### config.mk
export PLATFORM = ihp-sg13g2
export DESIGN_NAME = a_alu_iterativa
export DESIGN_NICKNAME = d
export VERILOG_FILES = /design/src/rtl/a_alu_iterativa.sv
export SDC_FILE = /design/constraint.sdc
export NUM_CORES = 1
export LEC_CHECK = 0
export BUFFER_PORTS_ARGS = -buffer_cell sg13g2_buf_2
export CAP_MARGIN = 20
export CORE_MARGIN = 20
export CORE_UTILIZATION = 59
export CTS_BUF_LIST = sg13g2_buf_2 sg13g2_buf_4 sg13g2_buf_8
export DETAILED_ROUTE_END_ITERATION = 8
export GPL_TIMING_DRIVEN = 0
export PLACE_DENSITY = 0.8
export RECOVER_POWER = 25
export SLEW_MARGIN = 20
export SYNTH_ARGS = -nofsm -noshare
export SYNTH_HDL_FRONTEND = slang
export SYNTH_SLANG_ARGS = --single-unit
### constraint.sdc
create_clock -name clk -period 2.9 [get_ports clk]
set_input_delay 0.29 -clock clk [delete_from_list [all_inputs] [get_ports clk]]
set_output_delay 0.29 -clock clk [all_outputs]
set_load 0.02 [all_outputs]
### src/rtl/a_alu_iterativa.sv
// a_alu_iterativa: execution-stage ALU with single-cycle logic/add/sub/SLT
// and 32-iteration shift-add MUL and signed restoring DIV.
// Optional build macro: ALU_FAST_MUL_EN (MUL becomes single-cycle combinational).
module a_alu_iterativa (
    input  logic        clk,
    input  logic        rst_n,
    input  logic        start,
    input  logic [3:0]  operacion,
    input  logic [31:0] op_a,
    input  logic [31:0] op_b,
    output logic [31:0] resultado,
    output logic        cero,
    output logic        busy,
    output logic        done,
    output logic        invalida,
    output logic        div_cero
);

    localparam logic [3:0] OP_ADD = 4'b0000;
    localparam logic [3:0] OP_SUB = 4'b0001;
    localparam logic [3:0] OP_MUL = 4'b0010;
    localparam logic [3:0] OP_DIV = 4'b0011;
    localparam logic [3:0] OP_AND = 4'b0100;
    localparam logic [3:0] OP_OR  = 4'b0101;
    localparam logic [3:0] OP_XOR = 4'b0110;
    localparam logic [3:0] OP_NOR = 4'b0111;
    localparam logic [3:0] OP_SLT = 4'b1000;

    typedef enum logic {IDLE, RUN} state_t;

    state_t      state;
    logic [4:0]  cnt;
    logic        is_div;
    logic        neg;
    // acc: running product (MUL) or partial remainder (DIV)
    // ra:  shifting multiplicand (MUL) or dividend/quotient register (DIV)
    // rb:  shifting multiplier (MUL) or divisor magnitude (DIV)
    logic [31:0] acc, ra, rb;

    logic [31:0] quick;
    logic        quick_inv;
    logic [31:0] mag_a, mag_b;
    logic [31:0] mul_sum;
    logic [32:0] div_shift, div_diff;
    logic        div_ge;
    logic [31:0] rem_next, q_next, div_quot, fin;

    // Single-cycle result selection and invalid-code detection
    always_comb begin
        quick     = '0;
        quick_inv = 1'b0;
        case (operacion)
            OP_ADD: quick = op_a + op_b;
            OP_SUB: quick = op_a - op_b;
            OP_AND: quick = op_a & op_b;
            OP_OR:  quick = op_a | op_b;
            OP_XOR: quick = op_a ^ op_b;
            OP_NOR: quick = ~(op_a | op_b);
            OP_SLT: quick = {31'd0, ($signed(op_a) < $signed(op_b))};
`ifdef ALU_FAST_MUL_EN
            OP_MUL: quick = op_a * op_b;
`else
            OP_MUL: quick = '0;
`endif
            OP_DIV: quick = '0;
            default: quick_inv = 1'b1;
        endcase
    end

    // One iteration step of shift-add multiply and restoring divide
    always_comb begin
        mag_a     = op_a[31] ? (~op_a + 32'd1) : op_a;
        mag_b     = op_b[31] ? (~op_b + 32'd1) : op_b;
        mul_sum   = acc + (rb[0] ? ra : '0);
        div_shift = {acc, ra[31]};
        div_diff  = div_shift - {1'b0, rb};
        div_ge    = ~div_diff[32];
        rem_next  = div_ge ? div_diff[31:0] : div_shift[31:0];
        q_next    = {ra[30:0], div_ge};
        div_quot  = neg ? (~q_next + 32'd1) : q_next;
        fin       = is_div ? div_quot : mul_sum;
    end

    // Control FSM, iteration datapath and registered outputs
    always_ff @(posedge clk or negedge rst_n) begin
        if (!rst_n) begin
            state     <= IDLE;
            cnt       <= '0;
            is_div    <= 1'b0;
            neg       <= 1'b0;
            acc       <= '0;
            ra        <= '0;
            rb        <= '0;
            resultado <= '0;
            cero      <= 1'b0;
            busy      <= 1'b0;
            done      <= 1'b0;
            invalida  <= 1'b0;
            div_cero  <= 1'b0;
        end else begin
            done <= 1'b0;
            case (state)
                IDLE: begin
                    if (start) begin
                        invalida <= 1'b0;
                        div_cero <= 1'b0;
                        case (operacion)
                            OP_DIV: begin
                                if (op_b == '0) begin
                                    resultado <= '1;
                                    cero      <= 1'b0;
                                    div_cero  <= 1'b1;
                                    done      <= 1'b1;
                                end else begin
                                    state  <= RUN;
                                    busy   <= 1'b1;
                                    cnt    <= '0;
                                    is_div <= 1'b1;
                                    neg    <= op_a[31] ^ op_b[31];
                                    acc    <= '0;
                                    ra     <= mag_a;
                                    rb     <= mag_b;
                                end
                            end
`ifndef ALU_FAST_MUL_EN
                            OP_MUL: begin
                                state  <= RUN;
                                busy   <= 1'b1;
                                cnt    <= '0;
                                is_div <= 1'b0;
                                neg    <= 1'b0;
                                acc    <= '0;
                                ra     <= op_a;
                                rb     <= op_b;
                            end
`endif
                            default: begin
                                resultado <= quick;
                                cero      <= (quick == '0);
                                invalida  <= quick_inv;
                                done      <= 1'b1;
                            end
                        endcase
                    end
                end
                RUN: begin
                    cnt <= cnt + 5'd1;
                    if (is_div) begin
                        acc <= rem_next;
                        ra  <= q_next;
                    end else begin
                        acc <= mul_sum;
                        ra  <= {ra[30:0], 1'b0};
                        rb  <= {1'b0, rb[31:1]};
                    end
                    if (cnt == 5'd31) begin
                        resultado <= fin;
                        cero      <= (fin == '0);
                        done      <= 1'b1;
                        busy      <= 1'b0;
                        state     <= IDLE;
                    end
                end
                default: state <= IDLE;
            endcase
        end
    end

endmodule

### ihp-sg13g2_excerpts/config.mk
# From ihp-sg13g2/config.mk (excerpt)
# A value set with ?= is a default, which the design's own settings replace.
export DONT_USE_CELLS += \
sg13g2_lgcp_1 \
sg13g2_sighold \
sg13g2_slgcp_1 \
sg13g2_dfrbp_2
export IO_PLACER_V ?= Metal2
export IO_PLACER_H ?= Metal3
export MIN_ROUTING_LAYER    ?= Metal2
export MAX_ROUTING_LAYER    ?= Metal5
### ihp-sg13g2_excerpts/tech.lef
# From ihp-sg13g2/lef/sg13g2_tech.lef (excerpt)
LAYER Metal1
  TYPE ROUTING ;
  DIRECTION HORIZONTAL ;
  PITCH 0.42 ;
  WIDTH 0.16 ;
END Metal1
LAYER Metal2
  TYPE ROUTING ;
  DIRECTION VERTICAL ;
  PITCH 0.48 ;
  WIDTH 0.20 ;
END Metal2
LAYER Metal3
  TYPE ROUTING ;
  DIRECTION HORIZONTAL ;
  PITCH 0.42 ;
  WIDTH 0.20 ;
END Metal3
LAYER Metal4
  TYPE ROUTING ;
  DIRECTION VERTICAL ;
  PITCH 0.48 ;
  WIDTH 0.20 ;
END Metal4
LAYER Metal5
  TYPE ROUTING ;
  DIRECTION HORIZONTAL ;
  PITCH 0.42 ;
  WIDTH 0.20 ;
END Metal5
# From ihp-sg13g2/lef/sg13g2_stdcell.lef (excerpt)
SITE CoreSite
  CLASS CORE ;
  SIZE 0.48 BY 3.78 ;
END CoreSite
### ihp-sg13g2_excerpts/setRC.tcl
# From ihp-sg13g2/setRC.tcl (excerpt)
# kohm/um and pF/um, for estimates until the routed wires are extracted.
set_layer_rc -layer Metal2 -resistance 2.53519E-03 -capacitance 1.69121E-04
set_layer_rc -layer Metal3 -resistance 1.54329E-03 -capacitance 1.82832E-04
set_layer_rc -layer Metal4 -resistance 6.31424E-04 -capacitance 1.66454E-04
set_layer_rc -layer Metal5 -resistance 6.84051E-04 -capacitance 8.57431E-05
set_wire_rc -signal -resistance 2.07259E-03 -capacitance 1.73072E-04
set_wire_rc -clock -resistance 2.48603E-03 -capacitance 1.44812E-04
### ihp-sg13g2_excerpts/cells.lib
/* An excerpt, not the whole library; the values are those that the flow read. It holds, for a
   selection of cell families, the type with the most instances after synthesis of run 1. Some cells
   of the worst setup path after synthesis of run 1 are included. Some of that path's arcs have
   their delay table, in full. Of an arc's conditions, only those that set its delay on the path are
   kept. Other cells, attributes and tables are omitted. */
/* ihp-sg13g2/lib/sg13g2_stdcell_typ_1p20V_25C.lib */
library (sg13g2_stdcell_typ_1p20V_25C) {
  delay_model : table_lookup;
  capacitive_load_unit (1,pf);
  leakage_power_unit : "1pW";
  time_unit : "1ns";
  voltage_unit : "1V";
  nom_temperature : 25;
  nom_voltage : 1.2;
  operating_conditions (sg13g2_stdcell_typ_1p20V_25C) {
    process : 1;
    temperature : 25;
    voltage : 1.2;
  }
  lu_table_template (TIMING_DELAY_7x7ds1) {
    variable_1 : input_net_transition;
    variable_2 : total_output_net_capacitance;
  }
  cell (sg13g2_a21o_2) {
    area : 14.5152;
    pin (X) {
      direction : "output";
      function : "((A1*A2)+B1)";
      max_capacitance : 0.6;
      timing () {
        related_pin : "A2";
        timing_sense : positive_unate;
        timing_type : combinational;
        when : "!B1";
        cell_rise (TIMING_DELAY_7x7ds1) {
          index_1 ("0.0186, 0.0966, 0.174, 0.3294, 0.6408, 1.263, 2.5074");
          index_2 ("0.001, 0.0468, 0.078, 0.1296, 0.216, 0.36, 0.6");
          values ( \
            "0.0900747, 0.167416, 0.211549, 0.283616, 0.403707, 0.603208, 0.934935", \
            "0.124156, 0.202096, 0.246234, 0.318293, 0.438209, 0.637695, 0.969691", \
            "0.149722, 0.229063, 0.273381, 0.345436, 0.465369, 0.66495, 0.996824", \
            "0.188454, 0.271042, 0.315094, 0.387195, 0.507055, 0.706463, 1.0386", \
            "0.245533, 0.334261, 0.378575, 0.450272, 0.570085, 0.769418, 1.10161", \
            "0.321702, 0.424072, 0.469333, 0.54099, 0.65999, 0.859163, 1.19016", \
            "0.418851, 0.542019, 0.590278, 0.66265, 0.783008, 0.982274, 1.31298" \
          );
        }
      }
    }
    pin (A1) {
      direction : "input";
      capacitance : 0.00289873;
      rise_capacitance : 0.00286464;
      fall_capacitance : 0.00293283;
    }
    pin (A2) {
      direction : "input";
      capacitance : 0.00289238;
      rise_capacitance : 0.00291945;
      fall_capacitance : 0.00286531;
    }
    pin (B1) {
      direction : "input";
      capacitance : 0.00274853;
      rise_capacitance : 0.00279527;
      fall_capacitance : 0.00270179;
    }
  }
  cell (sg13g2_buf_2) {
    area : 9.072;
    pin (X) {
      direction : "output";
      function : "A";
      max_capacitance : 0.6;
      timing () {
        related_pin : "A";
        timing_sense : positive_unate;
        timing_type : combinational;
        cell_fall (TIMING_DELAY_7x7ds1) {
          index_1 ("0.0186, 0.0966, 0.174, 0.3294, 0.6408, 1.263, 2.5074");
          index_2 ("0.001, 0.0468, 0.078, 0.1296, 0.216, 0.36, 0.6");
          values ( \
            "0.0610477, 0.122568, 0.157706, 0.215185, 0.311077, 0.470558, 0.736255", \
            "0.0973287, 0.160149, 0.195372, 0.252816, 0.348678, 0.508213, 0.773823", \
            "0.121182, 0.185907, 0.221283, 0.278717, 0.374545, 0.533945, 0.799671", \
            "0.154834, 0.224317, 0.259635, 0.317004, 0.4127, 0.572011, 0.837483", \
            "0.200369, 0.278554, 0.314848, 0.371552, 0.466412, 0.625818, 0.890958", \
            "0.25536, 0.348347, 0.386094, 0.442896, 0.537948, 0.696205, 0.961124", \
            "0.323575, 0.436744, 0.478766, 0.539276, 0.635419, 0.794093, 1.05872" \
          );
        }
      }
    }
    pin (A) {
      direction : "input";
      capacitance : 0.00261926;
      rise_capacitance : 0.002663;
      fall_capacitance : 0.00257552;
    }
  }
  cell (sg13g2_nand2_1) {
    area : 7.2576;
    cell_leakage_power : 81.2456;
    pin (Y) {
      direction : "output";
      function : "!(A*B)";
      max_capacitance : 0.3;
    }
    pin (A) {
      direction : "input";
      capacitance : 0.00288593;
      rise_capacitance : 0.00292764;
      fall_capacitance : 0.00284422;
    }
    pin (B) {
      direction : "input";
      capacitance : 0.00297812;
      rise_capacitance : 0.00309603;
      fall_capacitance : 0.0028602;
    }
  }
  cell (sg13g2_nor2_1) {
    area : 7.2576;
    cell_leakage_power : 82.9235;
    pin (Y) {
      direction : "output";
      function : "!(A+B)";
      max_capacitance : 0.3;
    }
    pin (A) {
      direction : "input";
      capacitance : 0.00304068;
      rise_capacitance : 0.00301218;
      fall_capacitance : 0.00306918;
    }
    pin (B) {
      direction : "input";
      capacitance : 0.00291906;
      rise_capacitance : 0.00299277;
      fall_capacitance : 0.00284534;
    }
  }
  cell (sg13g2_o21ai_1) {
    area : 9.072;
    cell_leakage_power : 126.64;
    pin (Y) {
      direction : "output";
      function : "!((A1+A2)*B1)";
      max_capacitance : 0.3;
    }
    pin (A1) {
      direction : "input";
      capacitance : 0.00337155;
      rise_capacitance : 0.00346418;
      fall_capacitance : 0.00327892;
    }
    pin (A2) {
      direction : "input";
      capacitance : 0.0033406;
      rise_capacitance : 0.00352754;
      fall_capacitance : 0.00315366;
    }
    pin (B1) {
      direction : "input";
      capacitance : 0.00320963;
      rise_capacitance : 0.00329962;
      fall_capacitance : 0.00311964;
    }
  }
}
* Use of the excerpt's cells after synthesis of run 1
** Instances and area
- o21ai_1 :: number 370, area 3356.6 um^2
- nand2_1 :: number 333, area 2416.8 um^2
- nor2_1 :: number 312, area 2264.4 um^2
- buf_2 :: number 73, area 662.3 um^2
- a21o_2 :: number 2, area 29.0 um^2
- other types (36) :: number 1961, area 26324.4 um^2
- total :: number 3051, area 35053.5 um^2

* Slew, load and delay along the worst setup path after synthesis of run 1
No wires, ideal clock.
** Start of the path
- Path kind :: input-to-reg
- Input arrival :: 0.2900 ns
** Arcs
- buf_4 :: timing arc A->X, transitions rise->rise, input slew 0.0000 ns, fanout 3, output load 0.0142 pF, cell delay 0.0717 ns, arrival at the output 0.3617 ns
- a21o_2 :: timing arc A2->X, transitions rise->rise, input slew 0.0310 ns, fanout 3, output load 0.0091 pF, cell delay 0.1091 ns, arrival at the output 0.4708 ns
- a221oi_1 :: timing arc B1->Y, transitions rise->fall, input slew 0.0369 ns, fanout 3, output load 0.0122 pF, cell delay 0.1017 ns, arrival at the output 0.5724 ns
- nor4_2 :: timing arc A->Y, transitions fall->rise, input slew 0.1163 ns, fanout 4, output load 0.0125 pF, cell delay 0.2100 ns, arrival at the output 0.7825 ns
- o21ai_1 :: timing arc A1->Y, transitions rise->fall, input slew 0.1683 ns, fanout 1, output load 0.0026 pF, cell delay 0.0968 ns, arrival at the output 0.8793 ns
- buf_2 :: timing arc A->X, transitions fall->fall, input slew 0.0527 ns, fanout 4, output load 0.0117 pF, cell delay 0.0914 ns, arrival at the output 0.9706 ns
- a221oi_1 :: timing arc A2->Y, transitions fall->rise, input slew 0.0322 ns, fanout 1, output load 0.0039 pF, cell delay 0.1494 ns, arrival at the output 1.1201 ns
- buf_4 :: timing arc A->X, transitions rise->rise, input slew 0.1185 ns, fanout 6, output load 0.0185 pF, cell delay 0.1355 ns, arrival at the output 1.2556 ns
- a221oi_1 :: timing arc B2->Y, transitions rise->fall, input slew 0.0398 ns, fanout 1, output load 0.0036 pF, cell delay 0.0691 ns, arrival at the output 1.3246 ns
- buf_4 :: timing arc A->X, transitions fall->fall, input slew 0.0735 ns, fanout 9, output load 0.0294 pF, cell delay 0.1087 ns, arrival at the output 1.4333 ns
- or4_1 :: timing arc A->X, transitions fall->fall, input slew 0.0386 ns, fanout 1, output load 0.0036 pF, cell delay 0.2029 ns, arrival at the output 1.6363 ns
- buf_4 :: timing arc A->X, transitions fall->fall, input slew 0.0439 ns, fanout 7, output load 0.0206 pF, cell delay 0.0882 ns, arrival at the output 1.7245 ns
- nand3_1 :: timing arc B->Y, transitions fall->rise, input slew 0.0314 ns, fanout 1, output load 0.0031 pF, cell delay 0.0404 ns, arrival at the output 1.7649 ns
- nand4_1 :: timing arc C->Y, transitions rise->fall, input slew 0.0388 ns, fanout 1, output load 0.0026 pF, cell delay 0.0984 ns, arrival at the output 1.8633 ns
- buf_2 :: timing arc A->X, transitions fall->fall, input slew 0.0744 ns, fanout 4, output load 0.0147 pF, cell delay 0.1056 ns, arrival at the output 1.9690 ns
- a21oi_1 :: timing arc A1->Y, transitions fall->rise, input slew 0.0371 ns, fanout 3, output load 0.0088 pF, cell delay 0.0998 ns, arrival at the output 2.0687 ns
- o21ai_1 :: timing arc A2->Y, transitions rise->fall, input slew 0.1041 ns, fanout 1, output load 0.0026 pF, cell delay 0.0714 ns, arrival at the output 2.1401 ns
- buf_2 :: timing arc A->X, transitions fall->fall, input slew 0.0411 ns, fanout 5, output load 0.0140 pF, cell delay 0.0891 ns, arrival at the output 2.2292 ns
- and4_1 :: timing arc D->X, transitions fall->fall, input slew 0.0352 ns, fanout 1, output load 0.0024 pF, cell delay 0.0878 ns, arrival at the output 2.3170 ns
- or4_1 :: timing arc C->X, transitions fall->fall, input slew 0.0239 ns, fanout 2, output load 0.0059 pF, cell delay 0.1868 ns, arrival at the output 2.5038 ns
- nor4_1 :: timing arc A->Y, transitions fall->rise, input slew 0.0513 ns, fanout 1, output load 0.0025 pF, cell delay 0.1447 ns, arrival at the output 2.6485 ns
- and4_1 :: timing arc B->X, transitions rise->rise, input slew 0.1125 ns, fanout 1, output load 0.0031 pF, cell delay 0.1697 ns, arrival at the output 2.8182 ns
- a22oi_1 :: timing arc B2->Y, transitions rise->fall, input slew 0.0402 ns, fanout 1, output load 0.0031 pF, cell delay 0.0509 ns, arrival at the output 2.8691 ns
- o21ai_1 :: timing arc B1->Y, transitions fall->rise, input slew 0.0588 ns, fanout 1, output load 0.0014 pF, cell delay 0.0401 ns, arrival at the output 2.9092 ns
** At the end point
- Arrival time :: 2.9092 ns
- Data required time :: 2.7711 ns
- Slack :: -0.1380 ns

==> results.rst, run 1 <==
.. list-table::
   :header-rows: 1

   * - Metric
     - Value
   * - Post-Syn Area per Cell
     - 11.5 um2
   * - Hold path startpoint
     - op_a[30]
   * - Share of cells above drive strength 1
     - 0.126
   * - Data required time at the worst endpoint
     - 3.08 ns
   * - Slew at the pin closest to its max-slew limit
     - 0.439 ns
   * - Worst hold path class
     - primary input to flip-flop
   * - Most common cell after layout, fill and taps aside
     - sg13g2_buf_1
   * - Final nets
     - roughly 3,700
   * - Combinational family with the most area after synthesis
     - simple AND/OR/NAND/NOR gates
   * - Total chip power
     - 17.9 mW
   * - Post-synthesis share of cell area spent on xor and xnor gates
     - 0.102
   * - DRC viols
     - 0
   * - Vias post-DR
     - roughly 26,000
   * - Sequential fraction of the synthesis area
     - 0.197
   * - First-pass detailed-route iteration total
     - 5
   * - H-Tree Level Count
     - 5
   * - Number of placed instances, taps included
     - approximately 3,300
   * - Min setup slack post-route
     - -0.518 ns
   * - Library cell contributing the largest single delay on the critical path
     - sg13g2_nand4_1
   * - End-of-flow core utilization
     - 0.715
   * - Crit share post-route
     - 1.18
   * - Worst R2R Path Depth
     - 25
   * - Arrival time of the worst setup path
     - 3.60 ns
   * - Post-Synthesis Cell Area
     - around 0.035 mm2
   * - Wire length of the first global-routing pass
     - 171 mm
   * - Tmin final
     - 3.42 ns
   * - Initial antenna violation count
     - 0
   * - Pwr per Cell Area
     - approximately 430 mW/mm2
   * - Failing checks
     - fanout limit, setup timing
   * - Total die area
     - 0.0805 mm2
   * - IO Port Bufs
     - 49
   * - Complex-gate fraction of the synthesized area
     - 0.255
   * - Overall Global Routing Usage
     - 0.185
   * - Final HPWL DP
     - about 93 mm
   * - Count of non-filler cells in the finished layout
     - 3,611
   * - Unrepaired setup endpoints after global routing
     - yes
   * - Sinks on Clock Net
     - between 100 and 150
   * - Initial DRC count
     - 3,143
   * - Buffer levels on the longest clock path
     - 3
   * - R2R Path End
     - cero
   * - Top metal layer carrying routed signals
     - Metal5
   * - Wire per inst
     - 33.1 um
   * - Taps Inserted
     - 0
   * - Maximum ir drop on the vdd rail
     - 10.5 mV
   * - Maximum fanout along the worst path
     - 8
   * - Netlist cell types
     - 41
   * - Horiz. Die Dim
     - ~280 um
   * - Launch point of the worst reg-to-reg path
     - rb[0]
   * - Most used flip-flop cell after synthesis
     - sg13g2_dfrbpq_1
   * - Routed Metal4 length
     - roughly 22 mm
   * - Number of placement rows
     - 63
   * - Vias per Instance
     - 7.27
   * - Post-Syn Nets
     - 3,122
   * - Number of global-route vias before repair
     - 23,343
   * - Worst setup slack for register-to-register paths
     - -0.52 ns
   * - Result of the run
     - complete, but fails checks
   * - Detail Route Antenna Nets
     - 0
   * - Clock tree from TritonCTS
     - done
   * - Worst hold path cell count
     - 3
   * - Antenna fix cells
     - 0
   * - Max-slew violation total from the final report
     - 0
   * - Final Setup Violations
     - 21
   * - Sum of negative setup slack
     - -4.25 ns
   * - Cell count after synthesis
     - 3,051
   * - Detail Route Metal3 WL
     - 49.1 mm
   * - Crit Path Class
     - flip-flop to flip-flop
   * - Core area
     - between 0.05 and 0.06 mm2
   * - Final Skew
     - 0.0104 ns
   * - Area growth from synthesis to final layout
     - 18.3%
   * - Leakage power of the design
     - between 1000 and 1500 nW
   * - YS warnings
     - 1
   * - Maximum single-stage delay on the critical path
     - 0.24 ns
   * - Overall routed net length
     - 119 mm
   * - Initial Util
     - 0.605
   * - Area of all placed cells without fillers
     - 0.0415 mm2
   * - Max-fanout violation count
     - 1
   * - Insertion delay of the later-clocked pin in the worst-skew pair
     - between 0.3 and 0.4 ns
   * - CTS root buffer
     - sg13g2_buf_8
   * - Post-synthesis share of cell area spent on and, or, nand and nor gates
     - 0.308
   * - Register bit total from synthesis
     - 141
   * - Pin count of the biggest net entering global routing
     - 17
   * - Hold Vio Cnt, Final
     - 0
   * - Number of top-level design ports
     - around 110
   * - Max Fclk
     - 293 MHz
   * - Count of filler cells inserted in the layout
     - 2,878
   * - Headroom to the max-slew limit
     - 0.825
   * - Number of maximum-capacitance violations
     - 0
   * - Chip Height
     - 284 um
   * - Type of element capturing the critical path
     - flip-flop
   * - Overflow left after global routing
     - 0
   * - Most frequent cells in the layout
     - 634 x sg13g2_buf_1, 370 x sg13g2_o21ai_1, 323 x sg13g2_nand2_1
   * - Post-DP Area
     - 0.0374 mm2
   * - Mux contribution to synthesized area
     - 0.0114
   * - Clock-pin slew reported for the worst setup and hold paths after clock tree synthesis
     - 0.03 ns
   * - Number of clock buffers inserted by TritonCTS
     - 49
   * - Placer Congestion
     - 0.543
   * - Startpoint class of the critical path
     - flip-flop
   * - Metal2 WL
     - between 40 and 50 mm
   * - End point of the most critical hold path
     - ra[30]
## registers in the layout, summed over array words and instances (netlist names)
signal and flops:
acc 32, busy 1, cero 1, cnt 5
div_cero 1, done 1, invalida 1, is_div 1
neg 1, ra 32, rb 32, resultado 32
state 1
## how the worst max path moves through the flow
stage | start | depth (start not counted) | slack [ns] | endpoint
detailed placement | op_b[1] | 28 | -1.49 | rb[29]
finish | rb[0] | 25 | -0.52 | cero
global placement | operacion[1] | 19 | -0.85 | cero
global route | ra[0] | 25 | -0.67 | cero
floorplan | op_b[0] | 22 | -0.03 | cero
CTS | rb[0] | 24 | -0.42 | cero
## logic make-up (layout without fill, tap and decap cells)
group,Yosys count,in the layout
XOR/XNOR,246,246
AND/OR/NAND/NOR,1253,1253
AO/OA/AOI/OAI,883,883
flip-flops,141,141
multiplexers,22,22
buffers and inverters,506,1066
## metal layers
metal | up-vias | global-route usage
Metal2 | 11889 | 0.436
Metal5 | - | 0.00102
Metal1 | 11602 | -
Metal3 | 2592 | 0.278
Metal4 | 154 | 0.0477
## report_power, final
part	internal, mW	switching (mW)	total, mW
combinational	4.57	7.11	11.7
sequential	3.91	0.292	4.20
clock	1.25	0.723	1.97
## synth_stat cells, types with 2 or more instances
cell | count | area, um2
sg13g2_a21o_1 | 76 | 965
sg13g2_a21o_2 | 2 | 29.0
sg13g2_a21oi_1 | 272 | 2470
sg13g2_a21oi_2 | 3 | 43.5
sg13g2_a221oi_1 | 93 | 1350
sg13g2_a22oi_1 | 67 | 727
sg13g2_and2_1 | 58 | 526
sg13g2_and3_1 | 27 | 343
sg13g2_and4_1 | 17 | 247
sg13g2_buf_1 | 272 | 1970
sg13g2_buf_16 | 5 | 227
sg13g2_buf_2 | 73 | 662
sg13g2_buf_4 | 25 | 363
sg13g2_buf_8 | 26 | 613
sg13g2_dfrbpq_1 | 141 | 6910
sg13g2_inv_1 | 102 | 555
sg13g2_mux2_1 | 22 | 399
sg13g2_nand2_1 | 333 | 2420
sg13g2_nand2_2 | 2 | 21.8
sg13g2_nand2b_1 | 87 | 789
sg13g2_nand2b_2 | 2 | 29.0
sg13g2_nand3_1 | 89 | 807
sg13g2_nand3b_1 | 10 | 127
sg13g2_nand4_1 | 21 | 229
sg13g2_nor2_1 | 312 | 2260
sg13g2_nor2_2 | 2 | 21.8
sg13g2_nor2b_1 | 66 | 599
sg13g2_nor2b_2 | 2 | 25.4
sg13g2_nor3_1 | 87 | 789
sg13g2_nor3_2 | 3 | 49.0
sg13g2_nor4_1 | 50 | 544
sg13g2_nor4_2 | 4 | 87.1
sg13g2_o21ai_1 | 370 | 3360
sg13g2_or2_1 | 45 | 408
sg13g2_or3_1 | 22 | 279
sg13g2_or4_1 | 14 | 203
sg13g2_xnor2_1 | 169 | 2450
sg13g2_xor2_1 | 77 | 1120
## area by class of cell
class | instances | area (um2) | area share
Multi-Input combinational cell | 2404 | 24300 | 0.586
Clock inverter | 13 | 70.8 | 0.00171
Clock buffer | 49 | 1160 | 0.0279
Sequential cell | 141 | 6920 | 0.167
Inverter | 105 | 599 | 0.0144
Timing Repair Buffer | 522 | 4810 | 0.116
Buffer | 377 | 3610 | 0.0870
## timing repair
action | 4_1_cts | 5_1_grt
endpoints found under the hold margin | 0 | 0
resized for setup | 206 | 117
setup endpoints to repair | 138 | 124
hold buffers | 0 | 0
setup buffers | 202 | 86
pin swaps | 102 | 100
## per-stage QoR
stage	hold slack (ns)	setup slack [ns]
3_5_place_dp	0.283	-1.49
4_1_cts	0.220	-0.416
5_1_grt	0.225	-0.672
3_3_place_gp	0.277	-0.851
2_1_floorplan	0.272	-0.0274
6_report	0.240	-0.518
## critical path: cells and delay by family (launching register included)
kind / cells / cell delay, ns
mux: 1 / 0.17
flops: 1 / 0.20
compound gates: 6 / 0.69
xor+xnor: 1 / 0.14
buf+inv: 8 / 0.85
simple gates: 9 / 1.24
Power figures use the tool's default switching activity.
==> run 2: changes to the inputs <==
--- a/config.mk
+++ b/config.mk
@@ -7,7 +7,7 @@
 export LEC_CHECK = 0
 export BUFFER_PORTS_ARGS = -buffer_cell sg13g2_buf_2
 export CAP_MARGIN = 20
-export CORE_MARGIN = 20
+export CORE_MARGIN = 24
 export CORE_UTILIZATION = 59
 export CTS_BUF_LIST = sg13g2_buf_2 sg13g2_buf_4 sg13g2_buf_8
 export DETAILED_ROUTE_END_ITERATION = 8
==> run 2 against run 1 <==
Net effect:
- the flow still finishes with violations (fanout limit, setup timing)
- clock skew up 0.0074 ns
- hold slack better by 0.011 ns
- fmax down 4.8%
- design area increased by 3.7%
- critical path depth is 1 higher
- critical endpoint unchanged
- first-iteration DRC count is 14% higher
- global-route usage fell by 0.75 points
- sequential power hardly changed
- non-clock buffer count rose by 60
- register-to-register slack got worse by 0.17 ns
==> results.rst, run 2 (synthesis results as in run 1) <==
.. list-table::
   :header-rows: 1

   * - Metric
     - Value
   * - Overflow left after global routing
     - 0
   * - End point of the most critical hold path
     - ra[30]
   * - Kind of cell with the highest combined delay on the critical path
     - simple AND/OR/NAND/NOR gates
   * - Leakage power of the design
     - 1260 nW
   * - Worst hold path cell count
     - 3
   * - Multi-input logic area
     - 0.0245 mm2
   * - Slew at the pin closest to its max-slew limit
     - 0.428 ns
   * - Final Setup Violations
     - 86
   * - Count of buffer and inverter cells on the critical path
     - 9
   * - Pwr per Cell Area
     - 437 mW/mm2
   * - Final nets
     - about 3,700
   * - Wire length of the first global-routing pass
     - 174 mm
   * - Startpoint class of the critical path
     - flip-flop
   * - Insertion delay of the later-clocked pin in the worst-skew pair
     - 0.32 ns
   * - Arrival time of the worst setup path
     - between 3 and 4 ns
   * - Max-slew violation total from the final report
     - 0
   * - Hold Vio Cnt, Final
     - 0
   * - Maximum single-stage delay on the critical path
     - 0.24 ns
   * - Overall Global Routing Usage
     - 0.178
   * - Final Skew
     - 0.0178 ns
   * - Library cell contributing the largest single delay on the critical path
     - sg13g2_a221oi_1
   * - Routed Metal4 length
     - 26.0 mm
   * - Count of filler cells inserted in the layout
     - about 2,700
   * - Wire per inst
     - between 30 and 40 um
   * - Crit Path Class
     - flip-flop to flip-flop
   * - Hold path startpoint
     - op_a[30]
   * - Unrepaired setup endpoints after global routing
     - yes
   * - Data required time at the worst endpoint
     - 3.08 ns
   * - Detail Route Metal3 WL
     - between 50 and 60 mm
   * - Maximum fanout along the worst path
     - 8
   * - Pin count of the biggest net entering global routing
     - 17
   * - Metal2 WL
     - 47.8 mm
   * - Tmin final
     - 3.59 ns
   * - Final HPWL DP
     - 94.5 mm
   * - Number of global-route vias before repair
     - 23,621
   * - Number of maximum-capacitance violations
     - 0
   * - Clock tree from TritonCTS
     - done
   * - Initial antenna violation count
     - 0
   * - Chip Height
     - 292 um
   * - Reg area
     - a little under 0.007 mm2
   * - CTS root buffer
     - sg13g2_buf_8
   * - Core area
     - 0.0580 mm2
   * - Headroom to the max-slew limit
     - 0.829
   * - Min setup slack post-route
     - -0.689 ns
   * - Vias per Instance
     - around 7.3
   * - DRC viols
     - 0
   * - Placer Congestion
     - 0.547
   * - R2R Path End
     - cero
   * - Setup WS pre-CTS
     - -1.45 ns
   * - Launch point of the worst reg-to-reg path
     - rb[0]
   * - Taps Inserted
     - 0
   * - Most prevalent standard cell on the critical path
     - sg13g2_nand4_1
   * - Detail Route Antenna Nets
     - 0
   * - Crit share post-route
     - 1.24
   * - Number of placed instances, taps included
     - 3,348
   * - Max Fclk
     - ~280 MHz
   * - Post-CTS Hold Fix Bufs
     - 0
   * - Clock-pin slew reported for the worst setup and hold paths after clock tree synthesis
     - 0.03 ns
   * - H-Tree Level Count
     - 5
   * - Area of all placed cells without fillers
     - 0.0430 mm2
   * - Share of cells above drive strength 1
     - 0.139
   * - Worst setup slack for register-to-register paths
     - -0.69 ns
   * - Vias post-DR
     - 26,739
   * - First-pass detailed-route iteration total
     - 5
   * - Worst hold path class
     - primary input to flip-flop
   * - Number of top-level design ports
     - roughly 110
   * - Number of clock buffers inserted by TritonCTS
     - 49
   * - Count of non-filler cells in the finished layout
     - 3,671
   * - Sinks on Clock Net
     - 141
   * - Initial Util
     - 0.605
   * - Overall routed net length
     - 126 mm
   * - Failing checks
     - fanout limit, setup timing
   * - Number of placement rows
     - 63
   * - Sum of negative setup slack
     - -11.48 ns
   * - IO Port Bufs
     - 49
   * - Worst R2R Path Depth
     - 26
   * - Initial DRC count
     - about 3,600
   * - Area growth from synthesis to final layout
     - 22.6%
   * - Buffer levels on the longest clock path
     - 3
   * - Total die area
     - 0.0851 mm2
   * - Most common cell after layout, fill and taps aside
     - sg13g2_buf_1
   * - Most frequent cells in the layout
     - 678 x sg13g2_buf_1, 370 x sg13g2_o21ai_1, 302 x sg13g2_nand2_1
   * - Horiz. Die Dim
     - around 300 um
   * - Result of the run
     - complete, but fails checks
   * - Antenna fix cells
     - 0
   * - Max-fanout violation count
     - 1
   * - Maximum ir drop on the vdd rail
     - roughly 22 mV
   * - Type of element capturing the critical path
     - flip-flop
   * - Post-DP Area
     - roughly 0.037 mm2
-- run 2: how the worst max path moves through the flow --
| stage | from | to | slack [ns] | cells past startpoint |
|---|---|---|---|---|
| floorplan | op_b[0] | cero | -0.03 | 22 |
| global placement | operacion[1] | cero | -0.85 | 19 |
| detailed placement | op_b[1] | rb[19] | -1.45 | 28 |
| CTS | op_a[1] | cero | -0.45 | 24 |
| global route | rb[0] | cero | -0.80 | 26 |
| finish | rb[0] | cero | -0.69 | 26 |
-- run 2: metal layers --
metal	global-route usage	share of wire	vias up
Metal1	-	-	11729
Metal2	0.410	0.38	12143
Metal3	0.267	0.41	2730
Metal4	0.0539	0.21	137
Metal5	0.000848	0.0076	-
-- run 2: tightest hold or removal path: stages --
cell,delay (ns)
sg13g2_buf_1,0.08
sg13g2_xnor2_1,0.10
sg13g2_o21ai_1,0.05
-- run 2: report_power, final --
| group | switching (mW) | total [mW] | internal (mW) |
|---|---|---|---|
| Combinational | 7.45 | 12.6 | 5.11 |
| Clock | 0.761 | 2.01 | 1.25 |
| Sequential | 0.311 | 4.22 | 3.91 |
| Total | 8.53 | 18.8 | 10.3 |
-- run 2: layout make-up --
class                   count  share of cell area
inverters                 105              0.0139
repair buffers            585               0.139
plain buffers             374              0.0880
multi-input cells        2404               0.570
clock buffers              49              0.0269
clock inverters            13             0.00165
flip-flops and latches    141               0.161
-- run 2: timing repair --
action,CTS,global route
setup buffers,227,115
resized for setup,208,238
endpoints found under the setup margin,138,123
pin swaps,105,145
-- run 2: through the flow --
step | power (mW) | util | hold WS, ns
global route | 19.6 | 0.742 | 0.249
finish | 18.8 | 0.742 | 0.251
floorplan | 11.2 | - | 0.272
global placement | 13.4 | 0.614 | 0.275
CTS | 16.9 | 0.704 | 0.230
detailed placement | 14.3 | 0.645 | 0.282
==> run 3: changes to the inputs <==
--- a/config.mk
+++ b/config.mk
@@ -5,14 +5,13 @@
 export SDC_FILE = /design/constraint.sdc
 export NUM_CORES = 1
 export LEC_CHECK = 0
-export BUFFER_PORTS_ARGS = -buffer_cell sg13g2_buf_2
+export BUFFER_PORTS_ARGS = -buffer_cell sg13g2_buf_4
 export CAP_MARGIN = 20
 export CORE_MARGIN = 24
-export CORE_UTILIZATION = 59
+export CORE_UTILIZATION = 40
 export CTS_BUF_LIST = sg13g2_buf_2 sg13g2_buf_4 sg13g2_buf_8
 export DETAILED_ROUTE_END_ITERATION = 8
 export GPL_TIMING_DRIVEN = 0
-export PLACE_DENSITY = 0.8
 export RECOVER_POWER = 25
 export SLEW_MARGIN = 20
 export SYNTH_ARGS = -nofsm -noshare
==> constraint.sdc (replaced) <==
create_clock -name clk -period 2.9 [get_ports clk]
set_input_delay 0.29 -clock clk [delete_from_list [all_inputs] [get_ports clk]]
set_output_delay 0.29 -clock clk [all_outputs]
set_load 0.05 [all_outputs]
==> run 3 against run 2 <==
Net effect:
- the flow still finishes with violations (fanout limit, setup timing)
- die area up 39%
- design area fell by 0.72%
- via count down 6.5%
- clock skew decreased by 0.0062 ns
- clock power barely moved
- hold slack worse by 0.034 ns
- wire length is 2.1% lower
==> results.rst, run 3 (synthesis results as in run 1) <==
.. list-table::
   :header-rows: 1

   * - Metric
     - Value
   * - Launch point of the worst reg-to-reg path
     - rb[0]
   * - Vias post-DR
     - about 25,000
   * - Area growth from synthesis to final layout
     - 21.7%
   * - CTS root buffer
     - sg13g2_buf_8
   * - Headroom to the max-slew limit
     - 0.821
   * - Hold Vio Cnt, Final
     - 0
   * - Wire length of the first global-routing pass
     - 175 mm
   * - Type of element capturing the critical path
     - flip-flop
   * - Tmin final
     - between 3 and 4 ns
   * - Total die area
     - 0.118 mm2
   * - Max Fclk
     - 277 MHz
   * - Initial DRC count
     - 2,017
   * - Vias per Instance
     - 6.82
   * - Failing checks
     - fanout limit, setup timing
   * - Clock-pin slew reported for the worst setup and hold paths after clock tree synthesis
     - 0.03 ns
   * - Startpoint class of the critical path
     - flip-flop
   * - Library cell contributing the largest single delay on the critical path
     - sg13g2_nand4_1
   * - Unrepaired setup endpoints after global routing
     - yes
   * - Overall Global Routing Usage
     - 0.131
   * - Most prevalent standard cell on the critical path
     - sg13g2_nand4_1
   * - Number of maximum-capacitance violations
     - 0
   * - Max-fanout violation count
     - 1
   * - Final Setup Violations
     - 32
   * - Pin count of the biggest net entering global routing
     - 17
   * - Worst setup slack for register-to-register paths
     - -0.71 ns
   * - Overall routed net length
     - 123 mm
   * - Initial antenna violation count
     - 0
   * - Number of top-level design ports
     - 108
   * - Chip Height
     - 344 um
   * - Crit share post-route
     - 1.25
   * - Sinks on Clock Net
     - 141
   * - Maximum fanout along the worst path
     - 4
   * - Data required time at the worst endpoint
     - roughly 3.1 ns
   * - Buffer levels on the longest clock path
     - 3
   * - Number of placement rows
     - 77
   * - Number of clock buffers inserted by TritonCTS
     - 49
   * - End-of-flow core utilization
     - 0.496
   * - Clock tree from TritonCTS
     - done
   * - Number of global-route vias before repair
     - 23,166
   * - Area of all placed cells without fillers
     - 0.0427 mm2
   * - Overflow left after global routing
     - 0
   * - Critical Path Source
     - rb[0]
   * - H-Tree Level Count
     - 5
   * - Maximum single-stage delay on the critical path
     - 0.27 ns
   * - Min setup slack post-route
     - -0.712 ns
   * - Worst hold path class
     - primary input to flip-flop
   * - Final Skew
     - 0.0116 ns
   * - Core area
     - 0.0861 mm2
   * - Taps Inserted
     - 0
   * - Max-slew violation total from the final report
     - 0
   * - Pwr per Cell Area
     - 438 mW/mm2
   * - Final nets
     - roughly 3,700
   * - Share of cells above drive strength 1
     - 0.135
   * - Placer Congestion
     - between 0.5 and 0.6
   * - Slew at the pin closest to its max-slew limit
     - 0.450 ns
   * - Cells along the critical path
     - buf_8 -> buf_16 -> nor2b_2 -> a221oi_1 -> buf_1 -> o21ai_1 -> buf_1 -> a21o_1 -> nand4_1 -> buf_4 -> nand4_1 -> a21oi_1 -> mux2_2 -> and2_2 -> buf_4 -> o21ai_1 -> xor2_1 -> a21oi_2 -> nor4_2 -> nand4_1 -> nor4_2 -> nand4_1 -> o21ai_1
   * - Post-DP Area
     - 0.0377 mm2
   * - Most frequent cells in the layout
     - 679 x sg13g2_buf_1, 370 x sg13g2_o21ai_1, 303 x sg13g2_nand2_1
   * - Arrival time of the worst setup path
     - between 3 and 4 ns
   * - DRC viols
     - 0
   * - Leakage power of the design
     - 2940 nW
   * - Insertion delay of the later-clocked pin in the worst-skew pair
     - 0.32 ns
   * - Crit Path Class
     - flip-flop to flip-flop
   * - Most common cell after layout, fill and taps aside
     - sg13g2_buf_1
   * - Horiz. Die Dim
     - 344 um
   * - Final HPWL DP
     - 97.6 mm
   * - First-pass detailed-route iteration total
     - 5
   * - Kind of cell with the highest combined delay on the critical path
     - simple AND/OR/NAND/NOR gates
   * - Hold path startpoint
     - op_a[30]
   * - Initial Util
     - 0.407
   * - Result of the run
     - complete, but fails checks
   * - IO Port Bufs
     - 49
   * - Post-CTS Hold Fix Bufs
     - 0
   * - Maximum ir drop on the vdd rail
     - between 40 and 50 mV
   * - Count of buffer and inverter cells on the critical path
     - 6
   * - Detail Route Antenna Nets
     - 0
   * - Wire per inst
     - 33.6 um
-- run 3: cell types whose count changed in the layout (fill, tap and decap cells not counted), sizes merged --
cell	delta
antennanp	+1
buf	-7
dlygate4sd2	+1
-- run 3: where the power goes --
| group | internal (mW) | switching (mW) |
|---|---|---|
| clock | 1.25 | 0.743 |
| combinational | 5.12 | 7.39 |
| sequential | 3.91 | 0.268 |
| total | 10.3 | 8.40 |
-- run 3: worst paths after layout --
check / to / cells after the start
max: cero / 23
min: ra[30] / 3
max reg2reg: cero / 23
min reg2reg: resultado[7] / 2
max in group asynchronous: ra[30] / 6
min in group asynchronous: ra[28] / 2
-- run 3: per-layer routing --
layer	global-route usage	up-vias	routed length, um	share of wire
Metal1	-	11726	-	-
Metal2	0.306	11693	53900	0.44
Metal3	0.205	1542	53200	0.43
Metal4	0.0270	46	15600	0.13
Metal5	0	-	336	0.0027
-- run 3: layout make-up --
class | count | area, um2
Antenna cell | 1 | 5.44
Buffer | 381 | 3900
Clock buffer | 49 | 1160
Clock inverter | 13 | 70.8
Fill cell | 5302 | 43400
Inverter | 105 | 601
Multi-Input combinational cell | 2404 | 24400
Sequential cell | 141 | 6920
Timing Repair Buffer | 572 | 5590
-- run 3: metrics by stage --
step / total power [mW] / hold WS (ns) / std cells / setup TNS, ns / setup WS, ns
floorplan: 11.4 / 0.272 / 3051 / -0.0339 / -0.0339
global placement: 14.1 / 0.278 / 3100 / -60.28 / -0.953
finish: 18.7 / 0.218 / 3666 / -8.14 / -0.712
CTS: 17.5 / 0.185 / 3597 / -3.68 / -0.513
global route: 19.7 / 0.190 / 3665 / -13.90 / -0.844
detailed placement: 14.7 / 0.282 / 3348 / -145.51 / -1.75
-- run 3: what timing repair did --
item | in CTS | in global routing
endpoints found under the hold margin | 0 | 0
setup endpoints to repair | 138 | 111
setup buffers | 238 | 135
resized for setup | 207 | 198
pin swaps | 85 | 100
-- run 3: tightest hold or removal path: stages --
cell,delay [ns]
sg13g2_buf_1,0.08
sg13g2_xnor2_1,0.08
sg13g2_o21ai_1,0.05
